This run uses the ASAP7 PDK with modified .lib files. The gates' delay, capacitance and power values were changed, so the results differ from those of the original ASAP7. The other PDK files (.lef, .gds, wire RC) are unchanged.

### config.mk
export PLATFORM = asap7
export DESIGN_NAME = risc_sequencer
export DESIGN_NICKNAME = d
export VERILOG_FILES = /design/src/rtl/risc_pkg.sv /design/src/rtl/risc_decode.sv /design/src/rtl/risc_sequencer.sv
export SDC_FILE = /design/constraint.sdc
export NUM_CORES = 1
export LEC_CHECK = 0
export ABC_AREA = 1
export ABC_CLOCK_PERIOD_IN_PS = 250
export BC_NLDM_LIB_FILES = /design/modified/asap7sc7p5t_AO_RVT_FF_nldm_211120.lib /design/modified/asap7sc7p5t_INVBUF_RVT_FF_nldm_220122.lib /design/modified/asap7sc7p5t_OA_RVT_FF_nldm_211120.lib /design/modified/asap7sc7p5t_SIMPLE_RVT_FF_nldm_211120.lib /design/modified/asap7sc7p5t_SEQ_RVT_FF_nldm_220123.lib
export BUFFER_PORTS_ARGS = -buffer_cell BUFx2_ASAP7_75t_R
export CORE_ASPECT_RATIO = 1.5
export CORE_MARGIN = 0.5
export CORE_UTILIZATION = 30
export CORNER = BC
export CTS_BUF_LIST = BUFx4_ASAP7_75t_R BUFx8_ASAP7_75t_R
export CTS_CLUSTER_SIZE = 16
export DETAILED_ROUTE_END_ITERATION = 10
export GPL_TIMING_DRIVEN = 0
export MAX_ROUTING_LAYER = M5
export SYNTH_ARGS = -nofsm -noshare
export SYNTH_HDL_FRONTEND = slang
export SYNTH_SLANG_ARGS = --single-unit
### constraint.sdc
# times in ps, capacitances in fF
create_clock -name clock -period 250 [get_ports clock]
set_input_delay 0 -clock clock [delete_from_list [all_inputs] [get_ports clock]]
set_output_delay 0 -clock clock [all_outputs]
set_load 2 [all_outputs]
### src/rtl/risc_pkg.sv
// Shared constants for the RISC instruction sequencer: opcodes, ALU selects,
// sequencer states and default datapath widths.
package risc_pkg;

  localparam int DEF_DATA_W  = 16;
  localparam int DEF_RADDR_W = 4;

  localparam logic [3:0] OP_AND = 4'h0;
  localparam logic [3:0] OP_OR  = 4'h1;
  localparam logic [3:0] OP_ADD = 4'h2;
  localparam logic [3:0] OP_SUB = 4'h3;
  localparam logic [3:0] OP_CMP = 4'h7;
  localparam logic [3:0] OP_LDI = 4'hF;

  localparam logic [2:0] ALU_AND = 3'd0;
  localparam logic [2:0] ALU_OR  = 3'd1;
  localparam logic [2:0] ALU_ADD = 3'd2;
  localparam logic [2:0] ALU_SUB = 3'd3;
  localparam logic [2:0] ALU_CMP = 3'd7;

  typedef enum logic [1:0] {
    IDLE = 2'd0,
    READ = 2'd1,
    EXEC = 2'd2,
    WB   = 2'd3
  } state_t;

endpackage

### src/rtl/risc_decode.sv
// Opcode decoder: ALU select plus the control class of each instruction.
import risc_pkg::*;

module risc_decode (
  input  logic [3:0] opcode,
  output logic [2:0] alu_c,
  output logic       writes_back,
  output logic       is_cmp,
  output logic       is_ldi,
  output logic       is_illegal
);

  always_comb begin
    alu_c       = ALU_AND;
    writes_back = 1'b0;
    is_cmp      = 1'b0;
    is_ldi      = 1'b0;
    is_illegal  = 1'b0;
    case (opcode)
      OP_AND, OP_OR, OP_ADD, OP_SUB: begin
        alu_c       = opcode[2:0];
        writes_back = 1'b1;
      end
      OP_CMP: begin
        alu_c  = ALU_CMP;
        is_cmp = 1'b1;
      end
      OP_LDI: begin
        is_ldi      = 1'b1;
        writes_back = 1'b1;
      end
      default: is_illegal = 1'b1;
    endcase
  end

endmodule

### src/rtl/risc_sequencer.sv
// Multi-cycle sequencer: accepts one instruction, steps READ/EXEC/WB against the
// external register file and ALU, and holds the architectural flags.
//   state | meaning
//   IDLE  | ready for an instruction; illegal opcodes are rejected here
//   READ  | operand addresses presented, register file latches operands
//   EXEC  | ALU select driven, result and flags captured
//   WB    | result written to the destination register
import risc_pkg::*;

module risc_sequencer #(
  parameter int DATA_W  = DEF_DATA_W,
  parameter int RADDR_W = DEF_RADDR_W
) (
  input  logic               clock,
  input  logic               clear,
  input  logic [15:0]        instr_in,
  input  logic               instr_valid,
  output logic               instr_ready,
  output logic [RADDR_W-1:0] a_addr,
  output logic [RADDR_W-1:0] b_addr,
  output logic [RADDR_W-1:0] c_addr,
  output logic [DATA_W-1:0]  w_word,
  output logic               load,
  input  logic [DATA_W-1:0]  a_read,
  output logic [2:0]         alu_c,
  output logic               alu_cin,
  input  logic [DATA_W-1:0]  alu_z,
  input  logic               alu_cout,
  input  logic               alu_lt,
  input  logic               alu_eq,
  input  logic               alu_gt,
  output logic               carry_q,
  output logic               lt_q,
  output logic               eq_q,
  output logic               gt_q,
  output logic               busy,
  output logic               done,
  output logic               illegal
);

  state_t              state, state_nxt;
  logic [11:0]         ir;
  logic [2:0]          ir_alu_c;
  logic                ir_wb, ir_cmp, ir_ldi;
  logic [DATA_W-1:0]   result;
  logic                done_q, illegal_q;

  logic [2:0]          dec_alu_c;
  logic                dec_wb, dec_cmp, dec_ldi, dec_illegal;

  risc_decode u_decode (
    .opcode      (instr_in[15:12]),
    .alu_c       (dec_alu_c),
    .writes_back (dec_wb),
    .is_cmp      (dec_cmp),
    .is_ldi      (dec_ldi),
    .is_illegal  (dec_illegal)
  );

  always_ff @(posedge clock or posedge clear) begin
    if (clear) state <= IDLE;
    else       state <= state_nxt;
  end

  // Outputs depend only on state and registered instruction fields.
  always_comb begin
    state_nxt   = state;
    instr_ready = 1'b0;
    busy        = 1'b1;
    a_addr      = '0;
    b_addr      = '0;
    c_addr      = '0;
    w_word      = '0;
    load        = 1'b0;
    alu_c       = '0;
    case (state)
      IDLE: begin
        instr_ready = 1'b1;
        busy        = 1'b0;
        if (instr_valid && !dec_illegal)
          state_nxt = dec_ldi ? WB : READ;
      end
      READ: begin
        a_addr    = ir[11:8];
        b_addr    = ir[7:4];
        state_nxt = EXEC;
      end
      EXEC: begin
        a_addr    = ir[11:8];
        b_addr    = ir[7:4];
        alu_c     = ir_alu_c;
        state_nxt = ir_wb ? WB : IDLE;
      end
      WB: begin
        load      = 1'b1;
        c_addr    = ir_ldi ? ir[11:8] : ir[3:0];
        w_word    = result;
        state_nxt = IDLE;
      end
      default: state_nxt = IDLE;
    endcase
  end

  always_ff @(posedge clock or posedge clear) begin
    if (clear) begin
      ir        <= '0;
      ir_alu_c  <= '0;
      ir_wb     <= 1'b0;
      ir_cmp    <= 1'b0;
      ir_ldi    <= 1'b0;
      result    <= '0;
      carry_q   <= 1'b0;
      lt_q      <= 1'b0;
      eq_q      <= 1'b0;
      gt_q      <= 1'b0;
      done_q    <= 1'b0;
      illegal_q <= 1'b0;
    end else begin
      done_q    <= 1'b0;
      illegal_q <= 1'b0;
      case (state)
        IDLE: if (instr_valid) begin
          ir       <= instr_in[11:0];
          ir_alu_c <= dec_alu_c;
          ir_wb    <= dec_wb;
          ir_cmp   <= dec_cmp;
          ir_ldi   <= dec_ldi;
          if (dec_illegal) illegal_q <= 1'b1;
          if (dec_ldi)     result    <= DATA_W'(instr_in[7:0]);
        end
        EXEC: begin
          result <= alu_z;
          if (ir_alu_c == ALU_ADD) carry_q <= alu_cout;
          if (ir_cmp) begin
            lt_q   <= alu_lt;
            eq_q   <= alu_eq;
            gt_q   <= alu_gt;
            done_q <= 1'b1;
          end
        end
        WB:      done_q <= 1'b1;
        default: ;
      endcase
    end
  end

  assign done    = done_q;
  assign illegal = illegal_q;
  assign alu_cin = 1'b0;

  // Operand port A must carry defined data by the time the ALU is selected.
  a_read_defined: assert property (@(posedge clock) disable iff (clear)
    (state == EXEC) |-> !$isunknown(a_read));

endmodule

### asap7_excerpts/config.mk
# Some lines of asap7/config.mk
# The design's config.mk overrides what is set with ?=.
export DONT_USE_CELLS          = *x1p*_ASAP7* *xp*_ASAP7*
export DONT_USE_CELLS          += SDF* ICG*
export MIN_ROUTING_LAYER       ?= M2
export MIN_CLK_ROUTING_LAYER   ?= M4
export MAX_ROUTING_LAYER       ?= M7
### asap7_excerpts/tech.lef
# Some lines of asap7/lef/asap7_tech_1x_201209.lef
LAYER M1
  TYPE ROUTING ;
  DIRECTION VERTICAL ;
  PITCH 0.036 ;
  WIDTH 0.018 ;
END M1
LAYER M2
  TYPE ROUTING ;
  DIRECTION HORIZONTAL ;
  WIDTH 0.018 ;
  PITCH 0.045 0.036 ;
END M2
LAYER M3
  TYPE ROUTING ;
  DIRECTION VERTICAL ;
  PITCH 0.036 ;
  WIDTH 0.018 ;
END M3
LAYER M4
  TYPE ROUTING ;
  DIRECTION HORIZONTAL ;
  PITCH 0.048 ;
  WIDTH 0.024 ;
END M4
LAYER M5
  TYPE ROUTING ;
  DIRECTION VERTICAL ;
  PITCH 0.048 ;
  WIDTH 0.024 ;
END M5
LAYER M6
  TYPE ROUTING ;
  DIRECTION HORIZONTAL ;
  PITCH 0.064 ;
  WIDTH 0.032 ;
END M6
LAYER M7
  TYPE ROUTING ;
  DIRECTION VERTICAL ;
  PITCH 0.064 ;
  WIDTH 0.032 ;
  TYPE ROUTING ;
  DIRECTION VERTICAL ;
END M7
# Some lines of asap7/lef/asap7sc7p5t_28_R_1x_220121a.lef
SITE asap7sc7p5t
  CLASS CORE ;
  SIZE 0.054 BY 0.270 ;
END asap7sc7p5t
### asap7_excerpts/setRC.tcl
# Some lines of asap7/setRC.tcl
# Resistance in kohm and capacitance in fF, per um of wire. Final timing uses extracted values instead.
set_layer_rc -layer M2 -resistance 4.62311E-02 -capacitance 1.84542E-01
set_layer_rc -layer M3 -resistance 3.63251E-02 -capacitance 1.53955E-01
set_layer_rc -layer M4 -resistance 2.03083E-02 -capacitance 1.89434E-01
set_layer_rc -layer M5 -resistance 1.93005E-02 -capacitance 1.71593E-01
set_layer_rc -layer M6 -resistance 1.18619E-02 -capacitance 1.76146E-01
set_layer_rc -layer M7 -resistance 1.25311E-02 -capacitance 1.47030E-01
set_wire_rc -signal -resistance 3.23151E-02 -capacitance 1.73323E-01
set_wire_rc -clock -resistance 5.13971E-02 -capacitance 1.44549E-01
### asap7_excerpts/modified/cells.lib
/* modified .lib (not the original values) */
/* An excerpt, not the whole library; the values are the modified ones that the flow read. It holds,
   for a selection of cell families, the type with the most total area after synthesis of the first
   run. Some cells of the worst setup path after synthesis of the first run are included. Delay
   tables are given for some arcs of that path, cut to the rows and columns near its slews and
   loads. Where several tables fit an arc's edges, the slowest sets its delay; tables that set no
   delay on this path are left out. The other tables are samples, cut to their first index points.
   Units and nominal conditions, the same in each file, are given once. Everything else is left out.
   */
/* /design/modified/asap7sc7p5t_AO_RVT_FF_nldm_211120.lib (modified) */
library (asap7sc7p5t_AO_RVT_FF_nldm_211120) {
  delay_model : table_lookup;
  capacitive_load_unit (1,ff);
  leakage_power_unit : "1pW";
  time_unit : "1ps";
  voltage_unit : "1V";
  input_threshold_pct_fall : 50;
  input_threshold_pct_rise : 50;
  nom_voltage : 0.77;
  output_threshold_pct_fall : 50;
  output_threshold_pct_rise : 50;
  slew_lower_threshold_pct_fall : 10;
  slew_lower_threshold_pct_rise : 10;
  slew_upper_threshold_pct_fall : 90;
  slew_upper_threshold_pct_rise : 90;
  lu_table_template (delay_template_7x7_x1) {
    variable_1 : input_net_transition;
    variable_2 : total_output_net_capacitance;
  }
  power_lut_template (power_template_7x7_x1) {
    variable_1 : input_transition_time;
    variable_2 : total_output_net_capacitance;
  }
  cell (AO21x1_ASAP7_75t_R) {
    area : 0.08748;
    leakage_power () {
      value : 135.325;
    }
    pin (Y) {
      direction : output;
      function : "(A1 * A2) + (B)";
      internal_power () {
        related_pin : "B";
        when : "(!A1 * !A2)";
        rise_power (power_template_7x7_x1) {
          index_1 ("5, 10, 20");
          index_2 ("0.72, 1.44");
          values ( \
            "0.221722, 0.232153", \
            "0.211076, 0.219659", \
            "0.204842, 0.212623" \
          );
        }
      }
    }
    pin (A1) {
      direction : input;
      capacitance : 0.713009;
    }
    pin (A2) {
      direction : input;
      capacitance : 0.729299;
    }
    pin (B) {
      direction : input;
      capacitance : 0.729632;
    }
  }
  cell (AOI21x1_ASAP7_75t_R) {
    area : 0.11664;
    pin (Y) {
      direction : output;
      function : "(!A1 * !B) + (!A2 * !B)";
      timing () {
        related_pin : "B";
        timing_sense : negative_unate;
        timing_type : combinational;
        when : "(A1 * !A2)";
        cell_rise (delay_template_7x7_x1) {
          index_1 ("20, 40");
          index_2 ("2.88, 5.76, 11.52");
          values ( \
            "18.5971, 26.303, 41.4172", \
            "24.0202, 32.9357, 48.1898" \
          );
        }
      }
    }
    pin (A1) {
      direction : input;
      capacitance : 1.42576;
    }
    pin (A2) {
      direction : input;
      capacitance : 1.25324;
    }
    pin (B) {
      direction : input;
      capacitance : 1.42786;
    }
  }
}
/* /design/modified/asap7sc7p5t_INVBUF_RVT_FF_nldm_220122.lib (modified) */
library (asap7sc7p5t_INVBUF_RVT_FF_nldm_211120) {
  lu_table_template (delay_template_7x7_x1) {
    variable_1 : input_net_transition;
    variable_2 : total_output_net_capacitance;
  }
  cell (BUFx2_ASAP7_75t_R) {
    area : 0.0729;
    leakage_power () {
      value : 174.827;
    }
    pin (Y) {
      direction : output;
      function : "A";
    }
    pin (A) {
      direction : input;
      capacitance : 0.813629;
    }
  }
  cell (BUFx6f_ASAP7_75t_R) {
    area : 0.1458;
    pin (Y) {
      direction : output;
      function : "A";
      timing () {
        related_pin : "A";
        timing_sense : positive_unate;
        timing_type : combinational;
        cell_rise (delay_template_7x7_x1) {
          index_1 ("10, 20, 40, 80");
          index_2 ("2.88, 5.76, 11.52, 23.04");
          values ( \
            "15.3062, 17.3344, 20.8288, 27.3004", \
            "18.3485, 20.4001, 23.9096, 30.4205", \
            "22.5163, 24.6254, 28.2229, 34.7315", \
            "27.9215, 30.1558, 33.8734, 40.3921" \
          );
        }
      }
    }
    pin (A) {
      direction : input;
      capacitance : 1.87976;
    }
  }
  cell (INVx1_ASAP7_75t_R) {
    area : 0.04374;
    leakage_power () {
      value : 80.562;
    }
    pin (Y) {
      direction : output;
      function : "!A";
    }
    pin (A) {
      direction : input;
      capacitance : 0.984551;
    }
  }
  cell (INVx4_ASAP7_75t_R) {
    area : 0.08748;
    pin (Y) {
      direction : output;
      function : "!A";
      timing () {
        related_pin : "A";
        timing_sense : negative_unate;
        timing_type : combinational;
        cell_fall (delay_template_7x7_x1) {
          index_1 ("20, 40");
          index_2 ("5.76, 11.52");
          values ( \
            "14.6182, 20.9915", \
            "18.7033, 27.2085" \
          );
        }
      }
    }
    pin (A) {
      direction : input;
      capacitance : 3.73435;
    }
  }
}
/* /design/modified/asap7sc7p5t_OA_RVT_FF_nldm_211120.lib (modified) */
library (asap7sc7p5t_OA_RVT_FF_nldm_211120) {
  lu_table_template (delay_template_7x7_x1) {
    variable_1 : input_net_transition;
    variable_2 : total_output_net_capacitance;
  }
  cell (OA211x2_ASAP7_75t_R) {
    area : 0.11664;
    leakage_power () {
      value : 158.213;
    }
    pin (Y) {
      direction : output;
      function : "(A1 * B * C) + (A2 * B * C)";
      timing () {
        related_pin : "A1";
        timing_sense : positive_unate;
        timing_type : combinational;
        cell_rise (delay_template_7x7_x1) {
          index_1 ("5, 10, 20");
          index_2 ("1.44, 2.88, 5.76");
          values ( \
            "26.5218, 30.4736, 37.0004", \
            "28.4668, 32.2875, 38.8457", \
            "32.2116, 36.125, 42.6585" \
          );
        }
      }
    }
    pin (A1) {
      direction : input;
      capacitance : 0.568224;
    }
    pin (A2) {
      direction : input;
      capacitance : 0.59894;
    }
    pin (B) {
      direction : input;
      capacitance : 0.458868;
    }
    pin (C) {
      direction : input;
      capacitance : 0.469624;
    }
  }
}
/* /design/modified/asap7sc7p5t_SIMPLE_RVT_FF_nldm_211120.lib (modified) */
library (asap7sc7p5t_SIMPLE_RVT_FF_nldm_250407) {
  lu_table_template (delay_template_7x7) {
    variable_1 : input_net_transition;
    variable_2 : total_output_net_capacitance;
  }
  power_lut_template (power_template_7x7) {
    variable_1 : input_transition_time;
    variable_2 : total_output_net_capacitance;
  }
  cell (AND3x1_ASAP7_75t_R) {
    area : 0.08748;
    cell_leakage_power : 146.375;
    leakage_power () {
      value : 146.375;
    }
    pin (Y) {
      direction : output;
      function : "(A * B * C)";
      timing () {
        related_pin : "A";
        timing_sense : positive_unate;
        timing_type : combinational;
        cell_rise (delay_template_7x7) {
          index_1 ("5, 10");
          index_2 ("0.72, 1.44");
          values ( \
            "20.3637, 23.6733", \
            "21.9871, 25.2783" \
          );
        }
      }
    }
    pin (A) {
      direction : input;
      capacitance : 0.744787;
    }
    pin (B) {
      direction : input;
      capacitance : 0.69819;
    }
    pin (C) {
      direction : input;
      capacitance : 0.735775;
    }
  }
  cell (NAND2x1_ASAP7_75t_R) {
    area : 0.08748;
    cell_leakage_power : 81.0553;
    leakage_power () {
      value : 81.0553;
    }
    pin (Y) {
      direction : output;
      function : "(!A) + (!B)";
      internal_power () {
        related_pin : "B";
        rise_power (power_template_7x7) {
          index_1 ("5, 10, 20");
          index_2 ("0.72, 1.44");
          values ( \
            "0.341869, 0.373774", \
            "0.311805, 0.339486", \
            "0.301176, 0.317736" \
          );
        }
      }
    }
    pin (A) {
      direction : input;
      capacitance : 1.07898;
    }
    pin (B) {
      direction : input;
      capacitance : 1.08055;
    }
  }
  cell (NAND2x2_ASAP7_75t_R) {
    area : 0.1458;
    pin (Y) {
      direction : output;
      function : "(!A) + (!B)";
      timing () {
        related_pin : "B";
        timing_sense : negative_unate;
        timing_type : combinational;
        cell_rise (delay_template_7x7) {
          index_1 ("5, 10, 20");
          index_2 ("1.44, 2.88, 5.76");
          values ( \
            "7.80134, 10.3843, 15.2927", \
            "9.74525, 12.3515, 17.2833", \
            "12.5095, 15.9467, 21.4241" \
          );
        }
      }
    }
    pin (A) {
      direction : input;
      capacitance : 2.09909;
    }
    pin (B) {
      direction : input;
      capacitance : 2.22176;
    }
  }
  cell (NOR2x1_ASAP7_75t_R) {
    area : 0.08748;
    cell_leakage_power : 66.9744;
    leakage_power () {
      value : 66.9744;
    }
    pin (Y) {
      direction : output;
      function : "(!A * !B)";
      timing () {
        related_pin : "A";
        timing_sense : negative_unate;
        timing_type : combinational;
        cell_rise (delay_template_7x7) {
          index_1 ("5, 10");
          index_2 ("0.72, 1.44, 2.88");
          values ( \
            "9.67885, 12.3736, 17.6442", \
            "11.4174, 14.1981, 19.4951" \
          );
        }
      }
    }
    pin (A) {
      direction : input;
      capacitance : 1.547;
    }
    pin (B) {
      direction : input;
      capacitance : 1.56795;
    }
  }
  cell (OR2x2_ASAP7_75t_R) {
    area : 0.08748;
    cell_leakage_power : 130.295;
    leakage_power () {
      value : 130.295;
    }
    pin (Y) {
      direction : output;
      function : "(A) + (B)";
      timing () {
        related_pin : "A";
        timing_sense : positive_unate;
        timing_type : combinational;
        cell_rise (delay_template_7x7) {
          index_1 ("5, 10, 20");
          index_2 ("1.44, 2.88, 5.76");
          values ( \
            "15.9977, 18.6357, 23.286", \
            "17.7457, 20.3768, 25.0358", \
            "21.0402, 23.6712, 28.3179" \
          );
        }
      }
    }
    pin (A) {
      direction : input;
      capacitance : 0.855437;
    }
    pin (B) {
      direction : input;
      capacitance : 0.852343;
    }
  }
  cell (TIEHIx1_ASAP7_75t_R) {
    area : 0.04374;
    cell_leakage_power : 1.27997;
    leakage_power () {
      value : 1.27997;
    }
    pin (H) {
      direction : output;
      function : "1";
    }
  }
  cell (XNOR2x2_ASAP7_75t_R) {
    area : 0.16038;
    cell_leakage_power : 196.044;
    leakage_power () {
      value : 196.044;
    }
    pin (Y) {
      direction : output;
      function : "(A * B) + (!A * !B)";
      timing () {
        related_pin : "A";
        timing_sense : non_unate;
        timing_type : combinational;
        cell_rise (delay_template_7x7) {
          index_1 ("5, 10");
          index_2 ("1.44, 2.88, 5.76");
          values ( \
            "34.4206, 38.1845, 44.942", \
            "36.3386, 40.1114, 46.8621" \
          );
        }
      }
    }
    pin (A) {
      direction : input;
      capacitance : 1.0606;
    }
    pin (B) {
      direction : input;
      capacitance : 0.994053;
    }
  }
}
/* /design/modified/asap7sc7p5t_SEQ_RVT_FF_nldm_220123.lib (modified) */
library (asap7sc7p5t_SEQ_RVT_FF_nldm_220123) {
  lu_table_template (delay_template_7x7) {
    variable_1 : input_net_transition;
    variable_2 : total_output_net_capacitance;
  }
  power_lut_template (passive_power_template_7x1) {
    variable_1 : input_transition_time;
  }
  cell (DFFASRHQNx1_ASAP7_75t_R) {
    area : 0.37908;
    leakage_power () {
      value : 295.54;
    }
    pin (QN) {
      direction : output;
      function : "IQN";
      timing () {
        related_pin : "CLK";
        timing_sense : non_unate;
        timing_type : rising_edge;
        cell_rise (delay_template_7x7) {
          index_1 ("5, 10");
          index_2 ("1.44, 2.88");
          values ( \
            "46.1424, 52.7882", \
            "47.8811, 54.5301" \
          );
        }
      }
    }
    pin (CLK) {
      direction : input;
      capacitance : 0.618877;
      internal_power () {
        when : "(!D * !RESETN * !SETN * !QN)";
        rise_power (passive_power_template_7x1) {
          index_1 ("5, 10, 20");
          values ( \
            "0.39471, 0.388999, 0.383467" \
          );
        }
      }
    }
    pin (D) {
      direction : input;
      capacitance : 0.766818;
    }
    pin (RESETN) {
      direction : input;
      capacitance : 0.987578;
    }
    pin (SETN) {
      direction : input;
      capacitance : 1.43229;
    }
    ff (IQN,IQNN) {
      clear : "!SETN";
      clocked_on : "CLK";
      next_state : "!D";
      preset : "!RESETN";
    }
  }
}
(results with the modified .lib)
Yosys cells after proc, flatten, opt, wreduce, memory -nomap -nowiden. Index checks and enable logic that the tools add are counted. Widths: inputs -> output; s select.

Equal/unequal tests: 12. Mux-type cells: 25. Reductions and logical operators: 12.

Operators by type and width (count): $mux 16 (3); $pmux 16 s2 (1); $mux 4 (4); $mux 1 (10); $eq 4x2->1 const B (2); $pmux 2 s4 (1); $mux 2 (3); $ne 2x2->1 const B (3); $pmux 3 s2 (1); $reduce_and 2->1 (3); $reduce_or 6->1 (1); $reduce_or 5->1 (1); $eq 2x2->1 const B (2); $eq 4x1->1 const B (1); $eq 4x3->1 const B (1); $eq 4x4->1 const B (1); $logic_not 4->1 (1); $reduce_or 4->1 (1); $eq 3x2->1 const B (1); $mux 3 (1); $reduce_and 3->1 (1); $eq 2x1->1 const B (1); $logic_not 2->1 (1); $pmux 1 s2 (1); 3 further kinds (3).

Input bits: 55. Bits in registers: 42. Word-level logic and storage cells: 62. Output and inout port bits: 41.

Depth between registers and ports, before layout. Gate-level depths: netlist of the first run.

Depth after elaboration: 5. Mapped depth: 8. Gate-level depth less buffers: 6.

Hierarchy. From an unflattened synthesis of the first run, not the netlist that was laid out.

Cells, all modules: 254. Area total of the unflattened synthesis: 34.773 um^2.

Modules (own cells, without submodules): risc_sequencer (sequential area each 15.921 um^2, cells an instance 237, area each 32.980 um^2, instances 1); risc_decode (sequential area each 0.000 um^2, cells an instance 17, area each 1.793 um^2, instances 1).

Least setup slack after synthesis of the first run. OpenSTA, ideal clock, no wires.

Path kind: reg2reg. Start: register state[1]. End: register result[0]. Setup time: 17.3 ps. Buffers on the path: 2. Data arrival time: 209.4 ps. Setup slack: 23.3 ps. Period minus slack after synthesis: 226.7 ps. Cell stages (with the launch flop): 9. Data required time: 232.7 ps. Cells stage by stage: DFFASRHQNx1 -> BUFx6f -> INVx8 -> NAND2x2 -> INVx4 -> AOI21x1 -> BUFx6f -> NAND2x2 -> NAND2x2.

Longest elaborated chain between the ends: 3. Elaborated cells on any way between the ends: 7. Classes of those cells: eq/ne (3); mux (1); reduce/logical (3).

RTL lines: start, declared (line risc_sequencer.sv:41) `state_t state, state_nxt;`; start signal, assigned (line risc_sequencer.sv:62) `else state <= state_nxt;`; $eq 2x2->1 / $logic_not 2->1 (equally long branches) (line risc_sequencer.sv:121) `case (state)`; $reduce_bool 2->1 (no line) / $ne 2x2->1 (equally long branches); $reduce_and 3->1 (no line); end signal, assigned (line risc_sequencer.sv:129) `if (dec_ldi) result <= DATA_W'(instr_in[7:0]);`; end signal, assigned (line risc_sequencer.sv:132) `result <= alu_z;`; end, declared (line risc_sequencer.sv:45) `logic [DATA_W-1:0] result;`.

Parallel ways exist; a longest one is shown, timed or not. A chain may end at the register's enable or synchronous reset.

Final worst setup path of the first run.
Start: register state[0]. End: output a_addr[2].

Longest elaborated chain between the ends: 3. Elaborated cells on any way between the ends: 4. Classes of those cells: eq/ne (2); mux (1); reduce/logical (1).

RTL lines: $eq 2x2->1 / $eq 2x1->1 (equally long branches) (line risc_sequencer.sv:76) `case (state)`; $reduce_or 2->1 (no line) *; $mux 4 * (line risc_sequencer.sv:76); end, declared (line risc_sequencer.sv:19) `output logic [RADDR_W-1:0] a_addr,`.

Mark *: on every way between the ends. The rest lies on a longest branch, timed or not.

Cells and area after synthesis of the first run, for the excerpt's cell types.
Instances and area: DFFASRHQNx1 (count 41, area of all instances 15.542 um^2); AO21x1 (count 35, area of all instances 3.062 um^2); NAND2x1 (count 27, area of all instances 2.362 um^2); AND3x1 (count 26, area of all instances 2.274 um^2); NOR2x1 (count 23, area of all instances 2.012 um^2); INVx1 (count 36, area of all instances 1.575 um^2); NAND2x2 (count 5, area of all instances 0.729 um^2); OA211x2 (count 6, area of all instances 0.700 um^2); BUFx2 (count 9, area of all instances 0.656 um^2); AOI21x1 (count 5, area of all instances 0.583 um^2); BUFx6f (count 2, area of all instances 0.292 um^2); OR2x2 (count 2, area of all instances 0.175 um^2); XNOR2x2 (count 1, area of all instances 0.160 um^2); INVx4 (count 1, area of all instances 0.087 um^2); TIEHIx1 (count 1, area of all instances 0.044 um^2); types not in the excerpt (11) (count 29, area of all instances 2.872 um^2); total (count 249, area of all instances 33.126 um^2).

Worst setup path after synthesis of the first run, arc by arc. OpenSTA, ideal clock, no wires.

Path kind: reg2reg. Launch clock arrival: 0.0 ps.

Arc by arc: DFFASRHQNx1 (timing arc CLK to QN, edge in and out rise to rise, input transition 0.0 ps, load 1.88 fF, arc delay 46.4 ps); BUFx6f (timing arc A to Y, edge in and out rise to rise, input transition 24.1 ps, load 13.40 fF, arc delay 25.9 ps); INVx8 (timing arc A to Y, edge in and out rise to fall, input transition 20.6 ps, load 7.50 fF, arc delay 12.3 ps); NAND2x2 (timing arc B to Y, edge in and out fall to rise, input transition 14.7 ps, load 5.28 fF, arc delay 18.4 ps); INVx4 (timing arc A to Y, edge in and out rise to fall, input transition 34.7 ps, load 7.67 fF, arc delay 20.3 ps); AOI21x1 (timing arc B to Y, edge in and out fall to rise, input transition 25.3 ps, load 8.35 fF, arc delay 34.9 ps); BUFx6f (timing arc A to Y, edge in and out rise to rise, input transition 56.6 ps, load 10.14 fF, arc delay 29.7 ps); NAND2x2 (timing arc B to Y, edge in and out rise to fall, input transition 17.7 ps, load 2.04 fF, arc delay 10.2 ps); NAND2x2 (timing arc A to Y, edge in and out fall to rise, input transition 13.0 ps, load 0.77 fF, arc delay 11.3 ps).

Data arrival time: 209.4 ps. Data required time: 232.7 ps. Setup slack: 23.3 ps.

(results with the modified .lib)
==> results of run 1 <==
==> placed cells by master (no fill, tap or decap), drive strengths merged <==
cell type  count
NOR2          23
BUF          195
AND4           1
TIELO          1
DFFASRHQN     41
AO31           1
OR4            1
TIEHI         41
OAI21          2
NAND2         32
AO21          35
INV           39
AOI21          5
OR2            2
AND3          26
OA211          6
XNOR2          1
AOI22          1
AND2          19
==> routing by layer <==
| layer | wire, µm | part of all wire | GRT usage | vias up |
|---|---|---|---|---|
| M1 | - | - | - | 1183 |
| M5 | 47 | 0.056 | 0.0335 | 0 |
| M7 | 0 | 0 | - | - |
| M2 | 266 | 0.32 | 0.151 | 1559 |
| M3 | 478 | 0.57 | 0.189 | 142 |
| M6 | 0 | 0 | - | 0 |
| M4 | 42 | 0.050 | 0.0139 | 65 |
==> power by group <==
part / switching [µW] / internal (µW) / total, µW
clock: 94.1 / 79.4 / 173
combinational: 455 / 449 / 904
sequential: 84.3 / 452 / 537
total: 633 / 981 / 1610
==> per-stage QoR <==
step,setup WS [ps],instance area [µm²],TNS [ps],power [µW]
after floorplan,23.3,34.9,0,1150
after global placement,3.82,43.3,0,1290
after detailed placement,3.35,43.6,0,1290
after CTS,-2.80,51.3,-14.8,1590
after global routing,-10.6,52.4,-68.1,1660
final,-2.12,52.4,-11.1,1610
==> synthesized netlist by cell type <==
| cell | n |
|---|---|
| DFFASRHQNx1 | 41 |
| INVx4 | 1 |
| AND2x4 | 1 |
| XNOR2x2 | 1 |
| OR2x2 | 2 |
| BUFx2 | 9 |
| TIELOx1 | 1 |
| INVx8 | 1 |
| AND4x1 | 1 |
| AND2x2 | 18 |
| AOI21x1 | 5 |
| INVx2 | 1 |
| BUFx6f | 2 |
| NOR2x1 | 23 |
| AND3x1 | 26 |
| AOI22x1 | 1 |
| INVx1 | 36 |
| TIEHIx1 | 1 |
| NAND2x2 | 5 |
| NAND2x1 | 27 |
| OR4x1 | 1 |
| OAI21x1 | 2 |
| OA211x2 | 6 |
| BUFx3 | 1 |
| AO31x2 | 1 |
| AO21x1 | 35 |
==> cell families after synthesis <==
group	synth area share
and+or+nand+nor	0.286
buffers and inverters	0.0876
other	0.00264
DFF	0.469
AOI/OAI and AO/OA	0.150
xor gates and xnor gates	0.00484
==> worst max-delay path: cells and delay by family (launching register included) <==
| family | cells | cell delay (ps) |
|---|---|---|
| XOR/XNOR | 1 | 46 |
| AND/OR/NAND/NOR | 1 | 16 |
| buffers and inverters | 3 | 70 |
| flip-flops | 1 | 61 |
==> final cells by class <==
class	count	area, µm²	area share
sequential	41	15.5	0.297
buffer	12	1.24	0.0237
multi-input combinational	155	14.9	0.284
clock buffer	8	0.816	0.0156
tap	94	2.74	0.0523
tie	42	1.84	0.0351
timing repair buffer	175	13.4	0.256
inverter	39	1.90	0.0362
==> state kept, by name, summed over array words and instances, names as in the netlist <==
register  cells
carry_q       1
ir           12
ir_alu_c      3
ir_ldi        1
state         2
ir_wb         1
lt_q          1
eq_q          1
result       16
illegal       1
done          1
gt_q          1
==> path summary, 6_finish.rpt <==
check	start	endpoint	slack, ps	depth (start not counted)
setup / recovery	state[0]	a_addr[2]	-2	5
hold / removal	alu_cout	carry_q	1	4
setup reg to reg	state[1]	eq_q	8	9
hold reg to reg	ir_wb	ir_wb	47	1
max in group asynchronous	clear	ir_alu_c[2]	163	5
min in group asynchronous	clear	result[13]	2	4
==> repair_timing <==
action,in CTS,in global routing
setup buffers,5,7
cloned,0,1
hold buffers,83,0
resized for setup,13,9
setup endpoints to repair,35,17
pin swaps,1,2
endpoints found under the hold margin,59,0
==> key figures, run 1 <==
STA
  – Min Tclk post-route: 252 ps
  – Endpoints failing hold: 0
  – Ratio of final minimum period to clock period: 1.01
  – Hold slack: 1.14 ps
  – Count of pins over their slew limit: 0
  – FMAX: 3.97 GHz
  – Final Skew: 3.85 ps
  – Final Setup Violations: 6
  – Slew headroom: 0.622
  – Worst slew pin tran: 121 ps
  – Final worst setup slack: -2.12 ps
  – Unrepaired setup endpoints after global routing: yes

Die
  – IO Pins: 96
  – Horiz. Die Dim: 9.58 µm
  – Die area: 133 µm²
  – Core Area: 108 µm²
  – Initial Util: 0.306
  – Cell Rows: 47
  – Chip height: 13.9 µm

Critical path
  – Crit path kind: reg2out
  – Worst EP arrival: 252 ps
  – CP required: 250 ps
  – Max incr delay on CP: 61 ps
  – Slowest CP cell: DFFASRHQNx1
  – Setup crit start kind: register
  – Max FO, Critical Path: 8
  – Most used cell, CP: BUFx6f
  – CP Cell Sequence: BUFx6f -> XNOR2x2 -> BUFx6f -> NOR2x1 -> BUFx3
  – Crit. End Element: primary output

Layout
  – Non-filler instance count after layout: 566
  – Fill cell count: 608
  – Nets: 526
  – Antenna cell count: 0
  – Layout cell share with drive strength beyond 1: 0.506
  – Final core utilization: 0.484
  – Area growth, synth to finish: 58.1%

CTS
  – Htree depth: 2
  – CTS Buf Count: 5
  – Clk slew on worst S/H paths: 24 ps
  – CTS tree: built
  – Clock Latency Late Sink: 55 ps
  – CTS max path bufs: 2
  – CTS root buf: BUFx4
  – CTS sink count: 41

Synth
  – Synth Instances: 249
  – Mean Syn Cell Area: 0.133 µm²
  – Yosys top cell by area: DFFASRHQNx1
  – Syn. warnings: 1
  – Yosys top cell area share: 0.469
  – Post-synthesis cell type count: 26
  – Synth top area cells: DFFASRHQNx1 47%, AO21x1 9.2%, NAND2x1 7.1%
  – Post-synthesis sequential area ratio: 0.469
  – Synth Cell Area: 33.1 µm²
  – Synthesized flop and latch total: 41

Routing
  – Routed len/inst: 1.47 µm
  – Via density: 5.21
  – Initial DRC count: 27
  – Total iterations of the first detailed-routing run: 2
  – Routed Antenna Nets: 0
  – Vias: 2949
  – Drc violations: 0
  – Total Wirelength: 834 µm

Placement
  – Hpwl dp: 590 µm
  – Port Buf Inserts: 78
  – Cells after DPL: 462
  – RePlAce Congestion: 0.544

Pwr
  – Leak: 0.0507 µW
  – Peak supply drop: 5.37 mV
  – PD cells: 30800 nW/µm²

Run status
  – Failing checks: negative setup slack
  – Outcome: finished with violations

Global route
  – GRT overflow: 0
  – All-Layer GR Usage: 0.105
  – Largest net degree at the start of global routing: 22
  – First-pass GRT wire length: 1.34 mm
  – Vias in the first global route: 2991

Worst hold path
  – Worst Hold Class: in2reg

Run
  – Max_cap viols: 0
Note: power is estimated with default switching activity, not from simulation.
==> run 2, diff against run 1 <==
- ABC_AREA: 1 -> unset
- ABC_CLOCK_PERIOD_IN_PS: 250 -> unset
- clock period: 250 -> 230 ps (I/O delays scaled with it)
(results with the modified .lib)
==> key figures, run 2 <==
Run status
  – Outcome: finished with violations
  – Failing checks: negative setup slack

Layout
  – Nets: 523
  – Non-filler instance count after layout: 563
  – Commonest cells after routing, fill and taps aside: 158 x BUFx2, 41 x DFFASRHQNx1, 41 x TIEHIx1
  – Biggest regs: result x16, ir x12, ir_alu_c x3
  – Area growth, synth to finish: 63.2%
  – Commonest non-fill, non-tap cell in the layout: BUFx2
  – Biggest register: result
  – Fin area: 54.9 µm²
  – Layout cell share with drive strength beyond 1: 0.612
  – Antenna cell count: 0
  – Max FFs per register: 16

Synth
  – Async SR Flop Fraction: 1.00
  – Most numerous cell in the Yosys netlist: DFFASRHQNx1
  – Synthesized flop and latch total: 41
  – Syn. warnings: 1
  – Mean Syn Cell Area: 0.143 µm²
  – Post-synthesis sequential area ratio: 0.462
  – Yosys top cell by area: DFFASRHQNx1
  – Main synth FF type: DFFASRHQNx1
  – Synth Instances: 235
  – Yosys top cell area share: 0.462
  – Synth Cell Area: 33.6 µm²
  – Synth top cells by count: 41 x DFFASRHQNx1, 31 x INVx1, 27 x OA21x2, 17 x AND2x2, 17 x NAND2x1
  – Synth top area cells: DFFASRHQNx1 46%, OA21x2 8.2%, OA211x2 4.5%
  – Post-synthesis cell type count: 34

STA
  – Unrepaired setup endpoints after global routing: yes
  – Slew headroom: 0.707
  – Final Setup Violations: 33
  – Final Skew: 2.84 ps
  – Worst slew pin tran: 93.9 ps
  – FMAX: 4.05 GHz
  – Ratio of final minimum period to clock period: 1.07
  – Final worst setup slack: -16.7 ps
  – Min Tclk post-route: 247 ps
  – Count of pins over their slew limit: 0
  – Endpoints failing hold: 0

Pwr
  – Peak supply drop: 7.52 mV
  – Leak: 0.0542 µW
  – Logic pwr share: 0.577
  – Pint: 1190 µW
  – Sw Pwr: 713 µW
  – Clock Power Share: 0.104
  – PD cells: 34700 nW/µm²
  – Sequential power share: 0.319
  – Sw frac: 0.374

Placement
  – Cells after DPL: 448
  – RePlAce Congestion: 0.551
  – Port Buf Inserts: 78
  – Placement Setup Slack: 20.7 ps
  – Hpwl dp: 616 µm
  – Area after DPL: 44.1 µm²

Critical path
  – Worst EP arrival: 247 ps
  – Max incr delay on CP: 54 ps
  – CP Cell Sequence: BUFx12 -> OR2x6 -> INVx6 -> BUFx6f -> OA211x2 -> BUFx3
  – Crit path kind: reg2out
  – Max FO, Critical Path: 5
  – Setup crit start kind: register
  – Crit-path leading delay family: buffers and inverters
  – WP buf/inv: 4
  – Slowest CP cell: DFFASRHQNx1
  – Crit. End Element: primary output
  – CP required: 230 ps

Routing
  – Routed Antenna Nets: 0
  – Drc violations: 0
  – Vias: 3163
  – Initial DRC count: 65
  – Total Wirelength: 886 µm
  – Via density: 5.62
  – Routed len/inst: 1.57 µm
  – Total iterations of the first detailed-routing run: 4

Die
  – Chip height: 14.0 µm
  – Horiz. Die Dim: 9.65 µm
  – Cell Rows: 47
  – Die area: 135 µm²
  – Core Area: 109 µm²
  – Initial Util: 0.309
  – IO Pins: 96

CTS
  – Clk slew on worst S/H paths: 25 ps
  – CTS root buf: BUFx4
  – CTS tree: built
  – Clock Latency Late Sink: 54 ps
  – CTS max path bufs: 2
  – CTS sink count: 41
  – CTS Buf Count: 5
  – Htree depth: 2

Global route
  – Vias in the first global route: 3138
  – All-Layer GR Usage: 0.109
  – Largest net degree at the start of global routing: 25
  – GRT overflow: 0
  – First-pass GRT wire length: 1.41 mm

Run
  – Max_cap viols: 0

Worst hold path
  – Worst Hold Class: in2reg
-- run 2: power by group through the flow --
stage	sequential, µW	clock, µW	combinational [µW]
floorplan	614	0	696
global placement	621	0	872
detailed placement	620	0	877
CTS	609	199	1030
global route	616	207	1140
finish	608	197	1100
-- run 2: repair_timing --
| action | CTS | global route |
|---|---|---|
| gates cloned | 1 | 0 |
| pin swaps | 3 | 2 |
| hold buffers | 90 | 4 |
| setup buffers | 7 | 6 |
| gates resized for setup | 35 | 26 |
| setup endpoints to repair | 33 | 42 |
| hold endpoints to repair | 56 | 4 |
-- run 2: layer usage --
metal,vias to the layer above,share of wire,wire (µm),track usage
M1,1228,-,-,-
M2,1702,0.33,288,0.161
M3,186,0.56,495,0.191
M4,47,0.072,64,0.0173
M5,0,0.043,38,0.0317
M6,0,0,0,-
M7,-,0,0,-
-- run 2: area by class of cell --
| cell class | instances | area, µm² |
|---|---|---|
| tie cells | 42 | 1.84 |
| flip-flops and latches | 41 | 15.5 |
| plain buffers | 18 | 2.13 |
| clock inverters | 1 | 0.0729 |
| repair buffers | 187 | 15.0 |
| multi-input cells | 139 | 15.1 |
| inverters | 34 | 1.74 |
| fillers | 586 | 54.0 |
| well taps | 94 | 2.74 |
| clock buffers | 7 | 0.787 |
-- run 2: kinds of logic (layout without fill, tap and decap cells) --
family                 after synthesis  after routing  share of synthesized area
AO/OA/AOI/OAI                       65             65                      0.221
XOR/XNOR                             1              1                    0.00477
buffers and inverters               53            247                      0.101
flip-flops                          41             41                      0.462
other                                2             42                    0.00260
AND/OR/NAND/NOR                     73             73                      0.209
-- run 2: stage by stage --
| stage | hold slack (ps) | util | power, µW | setup TNS (ps) |
|---|---|---|---|---|
| 5_1_grt | 0.163 | 0.504 | 1960 | -512 |
| 6_report | 1.90 | 0.504 | 1900 | -301 |
| 3_5_place_dp | 21.1 | 0.405 | 1500 | 0 |
| 4_1_cts | 0.0845 | 0.487 | 1840 | -412 |
| 3_3_place_gp | 21.3 | 0.402 | 1490 | 0 |
| 2_1_floorplan | 6.43 | - | 1310 | 0 |
-- run 2: tightest hold or removal path, cell delays in order --
cell and delay [ps]:
BUFx2 13, BUFx2 16, BUFx2 15, OA211x2 29
-- run 2: final timing paths --
path | startpoint | to | slack, ps | depth (start not counted)
hold reg to reg | ir_wb | ir_wb | 53 | 1
setup reg to reg | state[1] | result[4] | -3 | 7
max in group asynchronous | clear | ir[6] | 156 | 6
min in group asynchronous | clear | ir_alu_c[1] | 9 | 5
hold / removal | alu_z[7] | result[7] | 2 | 4
setup / recovery | state[1] | c_addr[2] | -17 | 6
==> run 3, diff against run 2 <==
- CORE_UTILIZATION: 30 -> 40
- PLACE_DENSITY: unset -> 0.7
(results with the modified .lib)
==> key figures, run 3 (same netlist as run 2, synthesis figures left out) <==
Layout
  – Nets: 515
  – Max FFs per register: 16
  – Biggest register: result
  – Biggest regs: result x16, ir x12, ir_alu_c x3
  – Antenna cell count: 0
  – Area growth, synth to finish: 64.2%
  – Commonest non-fill, non-tap cell in the layout: BUFx2
  – Layout cell share with drive strength beyond 1: 0.614
  – Commonest cells after routing, fill and taps aside: 142 x BUFx2, 41 x DFFASRHQNx1, 41 x TIEHIx1

CTS
  – CTS Buf Count: 5
  – CTS root buf: BUFx4
  – Clk slew on worst S/H paths: 23 ps
  – Clock Latency Late Sink: 54 ps
  – Htree depth: 2
  – CTS tree: built
  – CTS max path bufs: 2
  – CTS sink count: 41

Critical path
  – WP buf/inv: 4
  – CP Cell Sequence: BUFx12 -> OR2x6 -> INVx6 -> BUFx6f -> OA211x2 -> BUFx3
  – Max FO, Critical Path: 5
  – Max incr delay on CP: 54 ps
  – CP endpoint: c_addr[1]
  – Crit Reg-Reg Startpoint: state[0]
  – R2R Path End: result[1]
  – Slowest CP cell: DFFASRHQNx1
  – CP required: 230 ps
  – Crit path kind: reg2out
  – Worst Setup SP: state[1]
  – Crit. End Element: primary output
  – Setup crit start kind: register
  – Worst EP arrival: 249 ps
  – Cell depth of the worst setup path: 6
  – Crit-path leading delay family: buffers and inverters
  – Reg2Reg Depth: 6
  – FF-to-FF setup slack: -0.9 ps

STA
  – Min Tclk post-route: 249 ps
  – FMAX: 4.02 GHz
  – Ratio of final minimum period to clock period: 1.08
  – Final Setup Violations: 30
  – Count of pins over their slew limit: 0
  – Endpoints failing hold: 0
  – Final worst setup slack: -18.9 ps
  – Final Skew: 2.82 ps
  – Unrepaired setup endpoints after global routing: yes
  – Worst slew pin tran: 121 ps
  – Slew headroom: 0.622

Worst hold path
  – Worst Hold Class: in2async

Global route
  – Vias in the first global route: 3066
  – GRT overflow: 0
  – Largest net degree at the start of global routing: 22
  – First-pass GRT wire length: 1.38 mm
  – All-Layer GR Usage: 0.140

Pwr
  – PD cells: 34600 nW/µm²
  – Leak: 0.0574 µW
  – Peak supply drop: 8.40 mV
  – Overall Power: 1910 µW

Routing
  – Initial DRC count: 63
  – Total iterations of the first detailed-routing run: 4
  – Drc violations: 0
  – Routed len/inst: 1.62 µm
  – DRT M2 WL: 270 µm
  – M4 wire length: 63 µm
  – Routed Antenna Nets: 0
  – Via density: 5.87
  – Vias: 3189
  – Total Wirelength: 879 µm
  – M3 routed WL: 501 µm

Die
  – Cell Rows: 41
  – Chip height: 12.2 µm
  – IO Pins: 96
  – Die area: 104 µm²
  – Initial Util: 0.411
  – Core Area: 81.9 µm²
  – Horiz. Die Dim: 8.49 µm

Placement
  – Placement Setup Slack: 21.8 ps
  – Port Buf Inserts: 78
  – RePlAce Congestion: 0.556
  – Hpwl dp: 583 µm

Run status
  – Outcome: finished with violations
  – Failing checks: negative setup slack

Run
  – Max_cap viols: 0
## run 3: worst min-delay path by stage
stage                      start          to  slack [ps]  cells after the start
detailed placement      alu_z[9]   result[9]          21                      2
global route            alu_z[6]   result[6]         0.2                      4
CTS                 instr_in[15]    state[0]         0.2                      4
finish                     clear        gt_q         0.3                      4
global placement        alu_z[9]   result[9]          21                      2
floorplan              alu_z[10]  result[10]           6                      1
## run 3: metrics by stage
step	area (µm²)	cells	hold WS [ps]	setup TNS, ps	util
finish	55.2	543	0.311	-261	0.674
global route	55.2	543	0.222	-455	0.674
CTS	54.6	539	0.194	-285	0.667
detailed placement	43.7	436	21.1	0	0.534
global placement	43.5	435	21.2	0	0.531
floorplan	35.4	275	6.43	0	-
## run 3: final cells by class
type,instances,area [µm²]
Buffer,15,1.76
Clock buffer,8,0.816
Fill cell,408,26.7
Inverter,34,1.71
Multi-Input combinational cell,139,15.9
Sequential cell,41,15.5
Tap cell,82,2.39
Tie cell,42,1.84
Timing Repair Buffer,182,15.2
## run 3: tightest hold or removal path, delay by kind of cell
| family | cells | cell delay, ps |
|---|---|---|
| buf+inv | 4 | 90 |
## run 3: timing repair
item | 4_1_cts | 5_1_grt
setup buffers | 9 | 4
resized for setup | 81 | 6
endpoints found under the hold margin | 59 | 1
endpoints found under the setup margin | 32 | 45
hold buffers | 87 | 1
gates cloned | 2 | 0
pin swaps | 1 | 3
## run 3: power by group
group	switching, µW	internal (µW)	total (µW)
Sequential	94.6	520	615
Clock	103	86.3	189
Combinational	528	578	1110
Total	725	1180	1910
## run 3: per-layer routing
layer,vias to the layer above,global-route usage,share of wire
M1,1212,-,-
M2,1722,0.204,0.31
M3,202,0.252,0.57
M4,53,0.0195,0.072
M5,0,0.0382,0.050
M6,0,-,0
M7,-,-,0
